### src/rtl/demux_ctrl_pkg.sv
// Shared constants and types for the demux routing controller.
package demux_ctrl_pkg;

    // Routing modes as presented on the mode input
    localparam logic [1:0] MODE_ALT   = 2'b00;
    localparam logic [1:0] MODE_BURST = 2'b01;
    localparam logic [1:0] MODE_FIXED = 2'b10;

    // Channel identifiers, also the demux select values
    localparam logic CH0 = 1'b0;
    localparam logic CH1 = 1'b1;

    typedef enum logic {
        IDLE = 1'b0,
        HOLD = 1'b1
    } state_t;

    // The reserved mode encoding behaves exactly like alternate mode.
    function automatic logic [1:0] norm_mode(input logic [1:0] m);
        return (m == 2'b11) ? MODE_ALT : m;
    endfunction

endpackage

### src/rtl/demux.sv
// The team's 8-bit 1:2 demux: the selected output carries the input, the other is 0.
module demux (
    input  logic [7:0] Data_in,
    input  logic       sel,
    output logic [7:0] Data_out_0,
    output logic [7:0] Data_out_1
);

    assign Data_out_0 = sel ? 8'h00 : Data_in;
    assign Data_out_1 = sel ? Data_in : 8'h00;

endmodule

### src/rtl/demux_route_pick.sv
// Destination channel choice for the byte being accepted this cycle.
module demux_route_pick
    import demux_ctrl_pkg::*;
#(
    parameter int BURST_LEN = 4
) (
    input  logic [1:0] mode,
    input  logic       force_sel,
    input  logic [1:0] ch_en,
    input  logic       last_ch,
    input  logic       burst_ch,
    input  logic [7:0] burst_cnt,
    output logic       chan
);

    localparam logic [7:0] BURST_MAX = 8'(BURST_LEN);

    logic want;

    // Preferred channel by mode, then steer away from a disabled channel.
    always_comb begin
        // NOTE: every output of a combinational block gets a default first, so no latch is inferred.
        want = ~last_ch;
        chan = 1'b0;
        unique case (norm_mode(mode))
            MODE_BURST: want = (burst_cnt >= BURST_MAX) ? ~burst_ch : burst_ch;
            MODE_FIXED: want = force_sel;
            default:    want = ~last_ch;
        endcase
        chan = want;
        if (!ch_en[want] && ch_en[~want]) begin
            chan = ~want;
        end
    end

endmodule

### src/rtl/demux_route_ctrl.sv
// Holds one byte from the upstream handshake and delivers it to one of two
// consumers through the demux, with per-channel delivered-byte counters.
module demux_route_ctrl
    import demux_ctrl_pkg::*;
#(
    parameter int BURST_LEN = 4,
    parameter int CNT_W     = 16
) (
    input  logic             clk,
    input  logic             rst_n,
    input  logic             in_valid,
    output logic             in_ready,
    input  logic [7:0]       in_data,
    input  logic [1:0]       mode,
    input  logic             force_sel,
    input  logic [1:0]       ch_en,
    input  logic             cnt_clr,
    output logic             out0_valid,
    input  logic             out0_ready,
    output logic [7:0]       out0_data,
    output logic             out1_valid,
    input  logic             out1_ready,
    output logic [7:0]       out1_data,
    output logic             cur_sel,
    output logic             busy,
    output logic [CNT_W-1:0] cnt0,
    output logic [CNT_W-1:0] cnt1
);

    state_t           state_q, state_d;
    logic [7:0]       hold_q;
    logic             sel_q;
    logic             last_ch_q;
    logic             burst_ch_q;
    logic [7:0]       burst_cnt_q;
    logic [CNT_W-1:0] cnt0_q, cnt1_q;
    logic             fire, accept, pick_ch;

    localparam logic [7:0] BURST_MAX = 8'(BURST_LEN);

    assign busy     = (state_q == HOLD);
    assign fire     = busy & (sel_q ? out1_ready : out0_ready);
    // Ready depends on the consumer ready and enables only, never on in_valid.
    assign in_ready = rst_n & (|ch_en) & (~busy | fire);
    assign accept   = in_valid & in_ready;

    assign out0_valid = busy & (sel_q == CH0);
    assign out1_valid = busy & (sel_q == CH1);
    assign cur_sel    = sel_q;
    assign cnt0       = cnt0_q;
    assign cnt1       = cnt1_q;

    demux_route_pick #(
        .BURST_LEN (BURST_LEN)
    ) u_pick (
        .mode      (mode),
        .force_sel (force_sel),
        .ch_en     (ch_en),
        .last_ch   (last_ch_q),
        .burst_ch  (burst_ch_q),
        .burst_cnt (burst_cnt_q),
        .chan      (pick_ch)
    );

    demux u_demux (
        .Data_in    (hold_q),
        .sel        (sel_q),
        .Data_out_0 (out0_data),
        .Data_out_1 (out1_data)
    );

    // Next state: take a byte when empty, release it on fire unless refilled.
    always_comb begin
        state_d = state_q;
        unique case (state_q)
            IDLE:    if (accept) state_d = HOLD;
            HOLD:    if (fire && !accept) state_d = IDLE;
            default: state_d = IDLE;
        endcase
    end

    // State register.
    always_ff @(posedge clk or negedge rst_n) begin
        // NOTE: sequential state uses non-blocking assignments so every register samples pre-edge values.
        if (!rst_n) state_q <= IDLE;
        else        state_q <= state_d;
    end

    // Held byte and its channel; the byte is zeroed once delivered so idle outputs read 0.
    always_ff @(posedge clk or negedge rst_n) begin
        if (!rst_n) begin
            hold_q <= 8'h00;
            sel_q  <= CH0;
        end else if (accept) begin
            hold_q <= in_data;
            sel_q  <= pick_ch;
        end else if (fire) begin
            hold_q <= 8'h00;
        end
    end

    // Routing history: last channel used and burst position.
    always_ff @(posedge clk or negedge rst_n) begin
        if (!rst_n) begin
            last_ch_q   <= CH1;
            burst_ch_q  <= CH0;
            burst_cnt_q <= 8'd0;
        end else begin
            if (accept) last_ch_q <= pick_ch;
            if (norm_mode(mode) != MODE_BURST) begin
                burst_cnt_q <= 8'd0;
                burst_ch_q  <= accept ? pick_ch : last_ch_q;
            end else if (accept) begin
                if (pick_ch == burst_ch_q && burst_cnt_q < BURST_MAX) begin
                    burst_cnt_q <= burst_cnt_q + 8'd1;
                end else begin
                    burst_ch_q  <= pick_ch;
                    burst_cnt_q <= 8'd1;
                end
            end
        end
    end

    // Delivered-byte counters; a clear pulse overrides a same-cycle fire.
    always_ff @(posedge clk or negedge rst_n) begin
        if (!rst_n) begin
            cnt0_q <= '0;
            cnt1_q <= '0;
        end else if (cnt_clr) begin
            cnt0_q <= '0;
            cnt1_q <= '0;
        end else if (fire) begin
            if (sel_q == CH0) cnt0_q <= cnt0_q + 1'b1;
            else              cnt1_q <= cnt1_q + 1'b1;
        end
    end

endmodule

### config.mk
export PLATFORM = ihp-sg13g2
export DESIGN_NAME = demux_route_ctrl
export DESIGN_NICKNAME = d
export VERILOG_FILES = /design/src/rtl/demux_ctrl_pkg.sv /design/src/rtl/demux.sv /design/src/rtl/demux_route_pick.sv /design/src/rtl/demux_route_ctrl.sv
export SDC_FILE = /design/constraint.sdc
export NUM_CORES = 1
export LEC_CHECK = 0
export BUFFER_PORTS_ARGS = -buffer_cell sg13g2_buf_2
export CAP_MARGIN = 20
export CORE_UTILIZATION = 28
export CTS_BUF_LIST = sg13g2_buf_4 sg13g2_buf_8
export DETAILED_ROUTE_END_ITERATION = 10
export HOLD_SLACK_MARGIN = 0.05
export PLACE_DENSITY_LB_ADDON = 0.12
export SLEW_MARGIN = 20
export SYNTH_ARGS = -nofsm -noshare
export SYNTH_HDL_FRONTEND = slang
export SYNTH_SLANG_ARGS = --single-unit
### constraint.sdc
create_clock -name clk -period 1.5 [get_ports clk]
set_clock_uncertainty 0.15 [all_clocks]
set_input_delay 0 -clock clk [delete_from_list [all_inputs] [get_ports clk]]
set_output_delay 0 -clock clk [all_outputs]
set_load 0.02 [all_outputs]
==> results of run 1 <==
-- metrics by stage --
stage | cells | power, mW | setup WS [ns] | utilization (%)
final | 365 | 2.823 | 0.1708 | 36.84
after global routing | 365 | 2.962 | 0.02317 | 36.84
after CTS | 365 | 2.858 | 0.1104 | 36.83
after detailed placement | 336 | 2.328 | 0.1244 | 33.84
after global placement | 336 | 2.326 | 0.1510 | 33.84
after floorplan | 252 | 2.137 | 0.1113 | -
-- path summary, 6_finish.rpt --
| kind | startpoint | endpoint | slack (ns) | depth (start not counted) |
|---|---|---|---|---|
| worst min-delay path | force_sel | last_ch_q$_DFF_PN1_ | 0.10 | 6 |
| max in group asynchronous | rst_n | cnt1[3]$_DFFE_PN0P_ | 0.46 | 4 |
| worst max-delay path | cnt0[3]$_DFFE_PN0P_ | cnt0[14]$_DFFE_PN0P_ | 0.17 | 6 |
| min in group asynchronous | rst_n | hold_q[5]$_DFFE_PN0P_ | 0.24 | 2 |
| worst max register to register | cnt0[3]$_DFFE_PN0P_ | cnt0[14]$_DFFE_PN0P_ | 0.17 | 6 |
| worst min register to register | hold_q[4]$_DFFE_PN0P_ | hold_q[4]$_DFFE_PN0P_ | 0.17 | 2 |
-- metal layers --
layer   wire (µm)  vias up
Metal1          -     1096
Metal2       4184      814
Metal5          0        -
Metal3       4391        2
Metal4          2        0
-- worst min-delay path, cell delays in order --
cell and delay [ns]:
buf_2 0.05, mux2_1 0.10, a221oi_1 0.10, o21ai_1 0.05, and2_1 0.11, nor2_1 0.04
-- where the power goes --
group          switching [mW]  total, mW  internal (mW)
Clock                   0.274      0.498          0.223
Combinational           0.254      0.466          0.212
Sequential             0.0473       1.86           1.81
Total                   0.575       2.82           2.25
-- cell type report --
cell class / instances / area (µm²)
Multi-Input combinational cell: 181 / 1860
Inverter: 14 / 76.20
Clock inverter: 1 / 5.443
Timing Repair Buffer: 113 / 1123
Fill cell: 988 / 9424
Clock buffer: 9 / 130.6
Sequential cell: 47 / 2302
-- placed cells by master (no fill, tap or decap) --
cell           instances
nor3_1                 3
and3_1                 5
and2_1                19
nand3b_1               4
o21ai_1                7
a221oi_1               1
nor2b_1               15
inv_1                 15
buf_4                  9
nor4_2                 1
nor2_1                42
xnor2_1               11
dlygate4sd3_1         19
nand2_1                9
nand4_1               11
mux2_1                 2
dfrbpq_1              47
nor4_1                 1
or3_1                  1
buf_1                 22
buf_2                 72
a21oi_1                2
xor2_1                22
and4_1                 4
nand3_1                8
or2_1                  2
nand2b_1               3
a22oi_1                8
-- sequential cells by signal (all words and copies together) (netlist names) --
name,flops
cur_sel,1
busy,1
hold_q,8
cnt1,16
burst_ch_q,1
cnt0,16
last_ch_q,1
burst_cnt_q,3
-- logic make-up (layout without fill, tap and decap cells) --
logic type / count (synthesis) / count (layout)
AND/OR/NAND/NOR: 128 / 128
flip-flops: 47 / 47
XOR/XNOR: 33 / 33
buffers and inverters: 24 / 137
AO/OA/AOI/OAI: 18 / 18
multiplexers: 2 / 2
-- timing repair --
| action | 4_1_cts | 5_1_grt |
|---|---|---|
| hold buffers | 19 | 0 |
| endpoints found under the setup margin | 0 | 2 |
| gates resized for setup | 0 | 1 |
| hold endpoints to repair | 45 | 0 |
==> flow_summary.ini, run 1 <==
[worst_setup_path]
critPathKind = flip-flop to flip-flop
critical-path-top-delay-family = simple AND/OR/NAND/NOR gates
endpoint_kind = flip-flop
critPathLaunchType = flip-flop
max_stage_delay_ns = 0.22
crit_buf_inv = 1
arrival_ns = 1.29
worst_path_max_delay_cell = dfrbpq_1
worst-path-max-fanout = 8
critPathMostFrequentCell = nand4_1
path_cells = nand4_1, nor4_2, buf_2, nand4_1, xor2_1, nor2_1
critPathRequiredTime_ns = 1.46

[sta]
worst_pin_slew_ns = 0.2382
slew_violations = 0
final.setup.tns_ns = 0
period_needed_ns = 1.329
period_share_pct = 88.62
drv_fanout = 0
rsz0062_at_grt = no
holdWs_ns = 0.1003
maxSlewHeadroom_pct = 90.50
setup_violations = 0
hold_viol_final = 0
max_freq_mhz = 752.3

[routing]
vias_per_cell = 5.238
vias = 1912
first_iter_violations = 80
wl_um = 8578
avgRoutedWirePerCell_um = 23.50
drc = 0
ant_nets = 0
first_pass_iters = 4

[pwr]
p_leak_nw = 608.8
vdd.ir_drop.worst_uv = 4675
cellPowerDensity_nw_per_um2 = 513.5

[cts]
cts_setup_buffers = 0
cts_tree = built
cts_buffer_depth = 2
cts-root-buf = buf_4
htree_levels = 3
clock_latency_ns = 0.23
cts_sinks = 47
clk_pin_slew_worst_paths_ns = 0.05
cts_inserted_buffers = 9

[placement]
place.gp.congestion = 0.5306
postPlaceCellArea_um2 = 5049
place_hpwl_um = 6819
numPortBuffers = 71

[die]
start_util_pct = 28.89
num_io_pins = 72
die_w_um = 159.1
well_tap_count = 0
core_area_um2 = 14920
die_area_um2 = 25310
die_height_um = 159.1
rows = 32

[synthesis]
synth_comb_area_leader = simple AND/OR/NAND/NOR gates
synth_xor_area_share_pct = 11.11
avgSynthCellArea_um2 = 17.11
syn_area_um2 = 4311
ys.flop_type = dfrbpq_1
synth_top_area_share_pct = 53.41
ys_ff_latch = 47
synth_cell_type_count = 25
yosys.area.top_type = dfrbpq_1
synthCells = 252
yosys.area_share.simple_pct = 26.94
synthTopCellsByArea = dfrbpq_1 53%, xor2_1 7.4%, nor2_1 7.1%, and2_1 4.0%, xnor2_1 3.7%
synth_common_cells = 47 x dfrbpq_1, 42 x nor2_1, 22 x xor2_1
synthesis.nets = 271
yosysMostFrequentCell = dfrbpq_1
synth_compound_area_share_pct = 4.244
synth_warnings = 1
synth.area.mux_share_pct = 0.8418
yosysSeqAreaShare_pct = 53.41

[finish]
nNetsFinal = 385
area_growth_pct = 27.53
n_antenna_cell = 0
design_area_um2 = 5498
layout-drive-gt1-share_pct = 22.47

[status]
outcome = finished, final reports clean

[run]
maxCapViolations = 0

[hold_path]
hold_class = input pin to flip-flop

[global_routing]
grtUsagemetal3_pct = 8.555
grt_overflow = 0
grt_max_degree = 9
top_usage_layer = Metal2
grt_use_metal4_pct = 0
grt_pass1_wl_um = 13950
antenna_found_initial = 0
grt_pass1_vias = 2162
grt_usage_pct = 4.825
grtUsagemetal2_pct = 11.00
(Power assumes the default switching activity.)
==> run 2: changes to the inputs <==
Settings changed: SETUP_SLACK_MARGIN from default to 0.3, SYNTH_HIERARCHICAL from default to 1.
==> run 2 against run 1 <==
First-iteration DRC count decreased by 13%. Sequential share of layout area decreased by 8.0 points. Combinational power is 68% higher. Clock power grew 8.8%. Cell area up 25%. Die area increased by 7.3%. Fmax fell by 6.4%. Critical path depth rose by 4. Highest routed layer unchanged.
==> flow_summary.ini, run 2 <==
[status]
outcome = finished, final reports clean

[sta]
hold_viol_final = 0
max_freq_mhz = 704.0
period_needed_ns = 1.420
setup_violations = 0
period_share_pct = 94.69
rsz0062_at_grt = yes
worst_pin_slew_ns = 0.2438
maxSlewHeadroom_pct = 90.28
slew_violations = 0
drv_fanout = 0
final.setup.tns_ns = 0
holdWs_ns = 0.02790

[global_routing]
antenna_found_initial = 0
grt_pass1_vias = 2522
grt_max_degree = 9
grt_overflow = 0
grt_usage_pct = 5.164
grt_pass1_wl_um = 16000

[finish]
nFillCells = 1026
n_antenna_cell = 0
fin_util_pct = 42.60
nNetsFinal = 470
mostFrequentLayoutCells = 75 x buf_2, 37 x buf_1, 33 x dfrbpq_1, 30 x inv_1, 26 x nor2_1
final_common_cell = buf_2
ff_latch_area_um2 = 2328
final_cells = 456
multi_input_area_um2 = 2313
layout-drive-gt1-share_pct = 35.09
area_growth_pct = 45.52

[placement]
numPortBuffers = 71
place.gp.congestion = 0.5148
place_hpwl_um = 7352
dp_cells = 380

[synthesis]
ys.flop_type = dfrbpq_1
ys_ff_latch = 47
yosysSeqAreaShare_pct = 48.83
avgSynthCellArea_um2 = 15.93
synth_warnings = 5
yosysMostFrequentCell = dfrbpq_1
synthTopCellsByArea = dfrbpq_1 49%, o21ai_1 4.6%, nor2_1 4.5%, xnor2_1 4.0%, nor2b_1 3.7%
synth_common_cells = 47 x dfrbpq_1, 29 x nor2_1, 24 x o21ai_1
synth_cell_type_count = 32
synthCells = 296
yosys.area.top_type = dfrbpq_1
synth_top_area_share_pct = 48.83
syn_area_um2 = 4716

[worst_setup_path]
crit_buf_inv = 2
critPathRequiredTime_ns = 1.47
critPathKind = flip-flop to flip-flop
max_stage_delay_ns = 0.19
worst_path_max_delay_cell = dfrbpq_2
critPathLaunchType = flip-flop
worst-path-max-fanout = 2
critical-path-top-delay-family = simple AND/OR/NAND/NOR gates
endpoint_kind = flip-flop
startpoint = burst_cnt_q[2]$_DFFE_PN0P_
r2r_start = burst_cnt_q[2]$_DFFE_PN0P_
path_cells = or4_1, nor3_2, xnor2_1, a21o_1, xnor2_1, buf_1, buf_1, nand3b_1, nand3_1, a21o_1
arrival_ns = 1.39

[die]
num_io_pins = 72
die_height_um = 164.8
die_area_um2 = 27150
rows = 33
core_area_um2 = 16110
start_util_pct = 29.28
die_w_um = 164.8
well_tap_count = 0

[routing]
ant_nets = 0
metal2_length_um = 5524
vias_per_cell = 5.272
wl_metal4_um = 82
first_iter_violations = 70
drc = 0
dr_wl_metal3_um = 4821
wl_um = 10430
vias = 2404
avgRoutedWirePerCell_um = 22.87
first_pass_iters = 4

[pwr]
vdd.ir_drop.worst_uv = 5379
p_leak_nw = 617.0
cellPowerDensity_nw_per_um2 = 461.9
fin_total_pwr_mw = 3.169

[cts]
cts_buffer_depth = 2
cts_tree = built
clock_latency_ns = 0.23
clk_pin_slew_worst_paths_ns = 0.05
cts_sinks = 47
cts-root-buf = buf_4
htree_levels = 3
cts_inserted_buffers = 9

[run]
maxCapViolations = 0

[hold_path]
hold_class = input pin to async pin
run 2: cell types whose count changed after synthesis, moves of 7 or more:
cell	previous run	this run
xor2_1	22	2
o21ai_1	7	24
nor2_1	42	29
a21oi_1	2	13
inv_1	14	23
nand2_1	9	18
a22oi_1	8	0
nand3_1	8	16
and2_1	19	12
mux2_1	2	9
nor3_1	3	10
run 2: kinds of logic (layout without fill, tap and decap cells):
kind of cell,count (synthesis),in the layout,share of synthesized area (%)
xor+xnor,15,15,4.617
compound gates,40,40,7.926
flops,47,47,48.83
mux,11,11,4.309
simple gates,144,144,28.70
other cells,1,5,0.1539
buf+inv,38,194,5.464
run 2: final cells by class:
class                   instances  share of cell area [%]
repair buffers                155                   27.55
flip-flops and latches         47                   33.92
inverters                      23                   1.824
clock inverters                 7                  0.5553
tie cells                       5                  0.5288
multi-input cells             210                   33.71
clock buffers                   9                   1.904
run 2: worst register-to-register path: stages, from the launching register on:
cell,delay (ns)
dfrbpq_2,0.19
or4_1,0.16
nor3_2,0.08
xnor2_1,0.10
a21o_1,0.13
xnor2_1,0.10
buf_1,0.09
buf_1,0.06
nand3b_1,0.09
nand3_1,0.05
a21o_1,0.10
run 2: repair_timing:
action | CTS | global route
resized for setup | 16 | 63
setup endpoints to repair | 28 | 49
hold buffers | 18 | 0
setup buffers | 18 | 25
gates cloned | 0 | 0
pin swaps | 12 | 36
endpoints found under the hold margin | 36 | 0
run 2: final timing paths:
| check | to | slack [ns] | cells after the start |
|---|---|---|---|
| hold reg to reg | hold_q[3]$_DFFE_PN0P_ | 0.16 | 2 |
| setup / recovery | burst_cnt_q[1]$_DFFE_PN0P_ | 0.08 | 10 |
| max in group asynchronous | cnt1[7]$_DFFE_PN0P_ | 0.83 | 3 |
| hold / removal | cur_sel$_DFFE_PN0P_ | 0.03 | 2 |
| setup reg to reg | burst_cnt_q[1]$_DFFE_PN0P_ | 0.08 | 10 |
| min in group clk | burst_cnt_q[0]$_DFFE_PN0P_ | 0.03 | 5 |
run 2: power by group:
part	switching, mW	total [mW]	internal (mW)
clock network	0.306	0.542	0.236
registers	0.0419	1.84	1.80
logic	0.326	0.782	0.456
run 2: per-layer routing:
layer / vias up / track usage [%] / share of wire (%)
Metal5: - / 0 / 0
Metal4: 0 / 0 / 0.79
Metal1: 1337 / - / -
Metal2: 1052 / 11.89 / 53
Metal3: 15 / 9.023 / 46
run 2: through the flow:
| step | worst slack, ns | instance area [µm²] |
|---|---|---|
| after CTS | 0.03226 | 6173 |
| after global routing | -0.03174 | 6862 |
| after floorplan | 0.08278 | 4790 |
| final | 0.07958 | 6862 |
| after detailed placement | 0.01999 | 5467 |
| after global placement | 0.05032 | 5467 |
==> run 3: changes to the inputs <==
Settings changed: SETUP_SLACK_MARGIN 0.3 to default.
==> run 3 against run 2 <==
Final cell count fell by 9.4%. Global-route usage barely moved. Total power fell by 10%. Sequential power barely moved. Worst hold slack improved by 0.044 ns. Cell area fell by 14%. Sequential cell count did not move. Fmax fell by 5.0%. Utilization fell by 6.0 points. Register-to-register slack got worse by 0.07 ns. First-iteration DRC count rose by 30%. Combinational power fell by 37%. Highest routed layer unchanged.
==> flow_summary.ini, run 3 (synthesized netlist as in run 2, its figures left out) <==
[worst_setup_path]
r2r_end = burst_cnt_q[2]$_DFFE_PN0P_
arrival_ns = 1.45
startpoint = burst_cnt_q[2]$_DFFE_PN0P_
endpoint = burst_cnt_q[2]$_DFFE_PN0P_
critPathKind = flip-flop to flip-flop
r2r_start = burst_cnt_q[2]$_DFFE_PN0P_
rr_worst_depth = 8
critPathLaunchType = flip-flop
worst-path-max-fanout = 3
critPathRequiredTime_ns = 1.45
endpoint_kind = flip-flop
r2r_slack_ns = 0.005

[routing]
vias = 2256
first_iter_violations = 91
first_pass_iters = 4
ant_nets = 0
avgRoutedWirePerCell_um = 23.49
wl_um = 9701
drc = 0
vias_per_cell = 5.462

[cts]
cts_inserted_buffers = 9
cts_sinks = 47
clk_pin_slew_worst_paths_ns = 0.05
clock_latency_ns = 0.23
cts-root-buf = buf_4
htree_levels = 3
cts_buffer_depth = 2
cts_tree = built

[pwr]
p_int_mw = 2.248
clockPowerShare_pct = 17.7
cellPowerDensity_nw_per_um2 = 482.7
p_leak_nw = 663.6
combPwrFrac_pct = 17.3
switchingPower_mw = 0.5982
vdd.ir_drop.worst_uv = 6564
switching_share_pct = 21.02
p_seq_share_pct = 64.9

[placement]
place_hpwl_um = 7382
numPortBuffers = 71
dp_slack_ns = 0.008683
place.gp.congestion = 0.5097

[hold_path]
hold_class = input pin to flip-flop

[finish]
fin_util_pct = 36.61
n_antenna_cell = 0
nNetsFinal = 433
mostFrequentLayoutCells = 74 x buf_2, 46 x dfrbpq_1, 29 x nor2_1, 28 x buf_1
area_growth_pct = 25.05
final_common_cell = buf_2
layout-drive-gt1-share_pct = 22.52

[global_routing]
grt_usage_pct = 5.172
antenna_found_initial = 0
grt_max_degree = 9
grt_overflow = 0
grt_pass1_wl_um = 15850
grt_pass1_vias = 2476

[sta]
maxSlewHeadroom_pct = 82.04
slew_violations = 0
setup_violations = 0
max_freq_mhz = 668.9
worst_pin_slew_ns = 0.4503
period_needed_ns = 1.495
hold_viol_final = 0
drv_fanout = 0
period_share_pct = 99.67
worst_slack_ns = 0.004985
rsz0062_at_grt = yes

[die]
die_height_um = 164.8
start_util_pct = 29.28
num_io_pins = 72
die_w_um = 164.8
die_area_um2 = 27150
core_area_um2 = 16110
well_tap_count = 0
rows = 33

[status]
outcome = finished, final reports clean

[run]
maxCapViolations = 0
run 3: worst min-delay path by stage:
| stage | cells after the start | start | to | slack (ns) |
|---|---|---|---|---|
| after floorplan | 0 | rst_n | burst_ch_q$_DFFE_PN0P_ | -0.05 |
| after global placement | 3 | in_data[6] | hold_q[6]$_DFFE_PN0P_ | 0.01 |
| after detailed placement | 3 | in_data[3] | hold_q[3]$_DFFE_PN0P_ | 0.02 |
| after CTS | 5 | ch_en[1] | burst_cnt_q[0]$_DFFE_PN0P_ | 0.06 |
| after global routing | 5 | ch_en[1] | burst_cnt_q[0]$_DFFE_PN0P_ | 0.08 |
| final | 5 | ch_en[1] | burst_cnt_q[0]$_DFFE_PN0P_ | 0.07 |
run 3: timing repair:
action,in CTS,in global routing
setup buffers,1,2
hold buffers,16,0
pin swaps,1,5
endpoints found under the hold margin,47,0
setup endpoints to repair,2,5
resized for setup,0,4
run 3: stage by stage:
| step | instance area [µm²] | instances | setup TNS [ns] | hold WS [ns] | total power [mW] |
|---|---|---|---|---|---|
| floorplan | 4745 | 300 | 0 | -0.05299 | 2.160 |
| global placement | 5461 | 384 | 0 | 0.01408 | 2.336 |
| detailed placement | 5461 | 384 | 0 | 0.01831 | 2.340 |
| CTS | 5866 | 411 | 0 | 0.05702 | 2.880 |
| global route | 5897 | 413 | -0.1885 | 0.08353 | 2.983 |
| finish | 5897 | 413 | 0 | 0.07176 | 2.846 |
run 3: routing by layer:
metal   global-route usage [%]  wire [µm]  vias up
Metal5                       0          0        -
Metal4                       0         18        0
Metal3                   8.905       4738        4
Metal2                   12.07       4944      991
Metal1                       -          -     1261
run 3: critical path: stages, from the launching register on:
cell	delay, ns
dfrbpq_2	0.19
or4_1	0.17
nor3_2	0.11
xnor2_1	0.10
a21o_1	0.14
xnor2_1	0.11
nand3_1	0.12
or4_1	0.22
a21oi_1	0.08
run 3: power groups by stage:
stage	clock (mW)	sequential [mW]	combinational, mW
after floorplan	0	1.88	0.280
after global placement	0	1.87	0.465
after detailed placement	0	1.87	0.466
after CTS	0.536	1.85	0.495
after global routing	0.587	1.86	0.542
final	0.505	1.85	0.494
run 3: area by class of cell:
| class | instances | area, µm² |
|---|---|---|
| tie cells | 5 | 36.29 |
| inverters | 23 | 125.2 |
| clock buffers | 9 | 130.6 |
| fillers | 1052 | 10210 |
| clock inverters | 1 | 5.443 |
| multi-input cells | 210 | 2159 |
| flip-flops and latches | 47 | 2304 |
| repair buffers | 118 | 1136 |
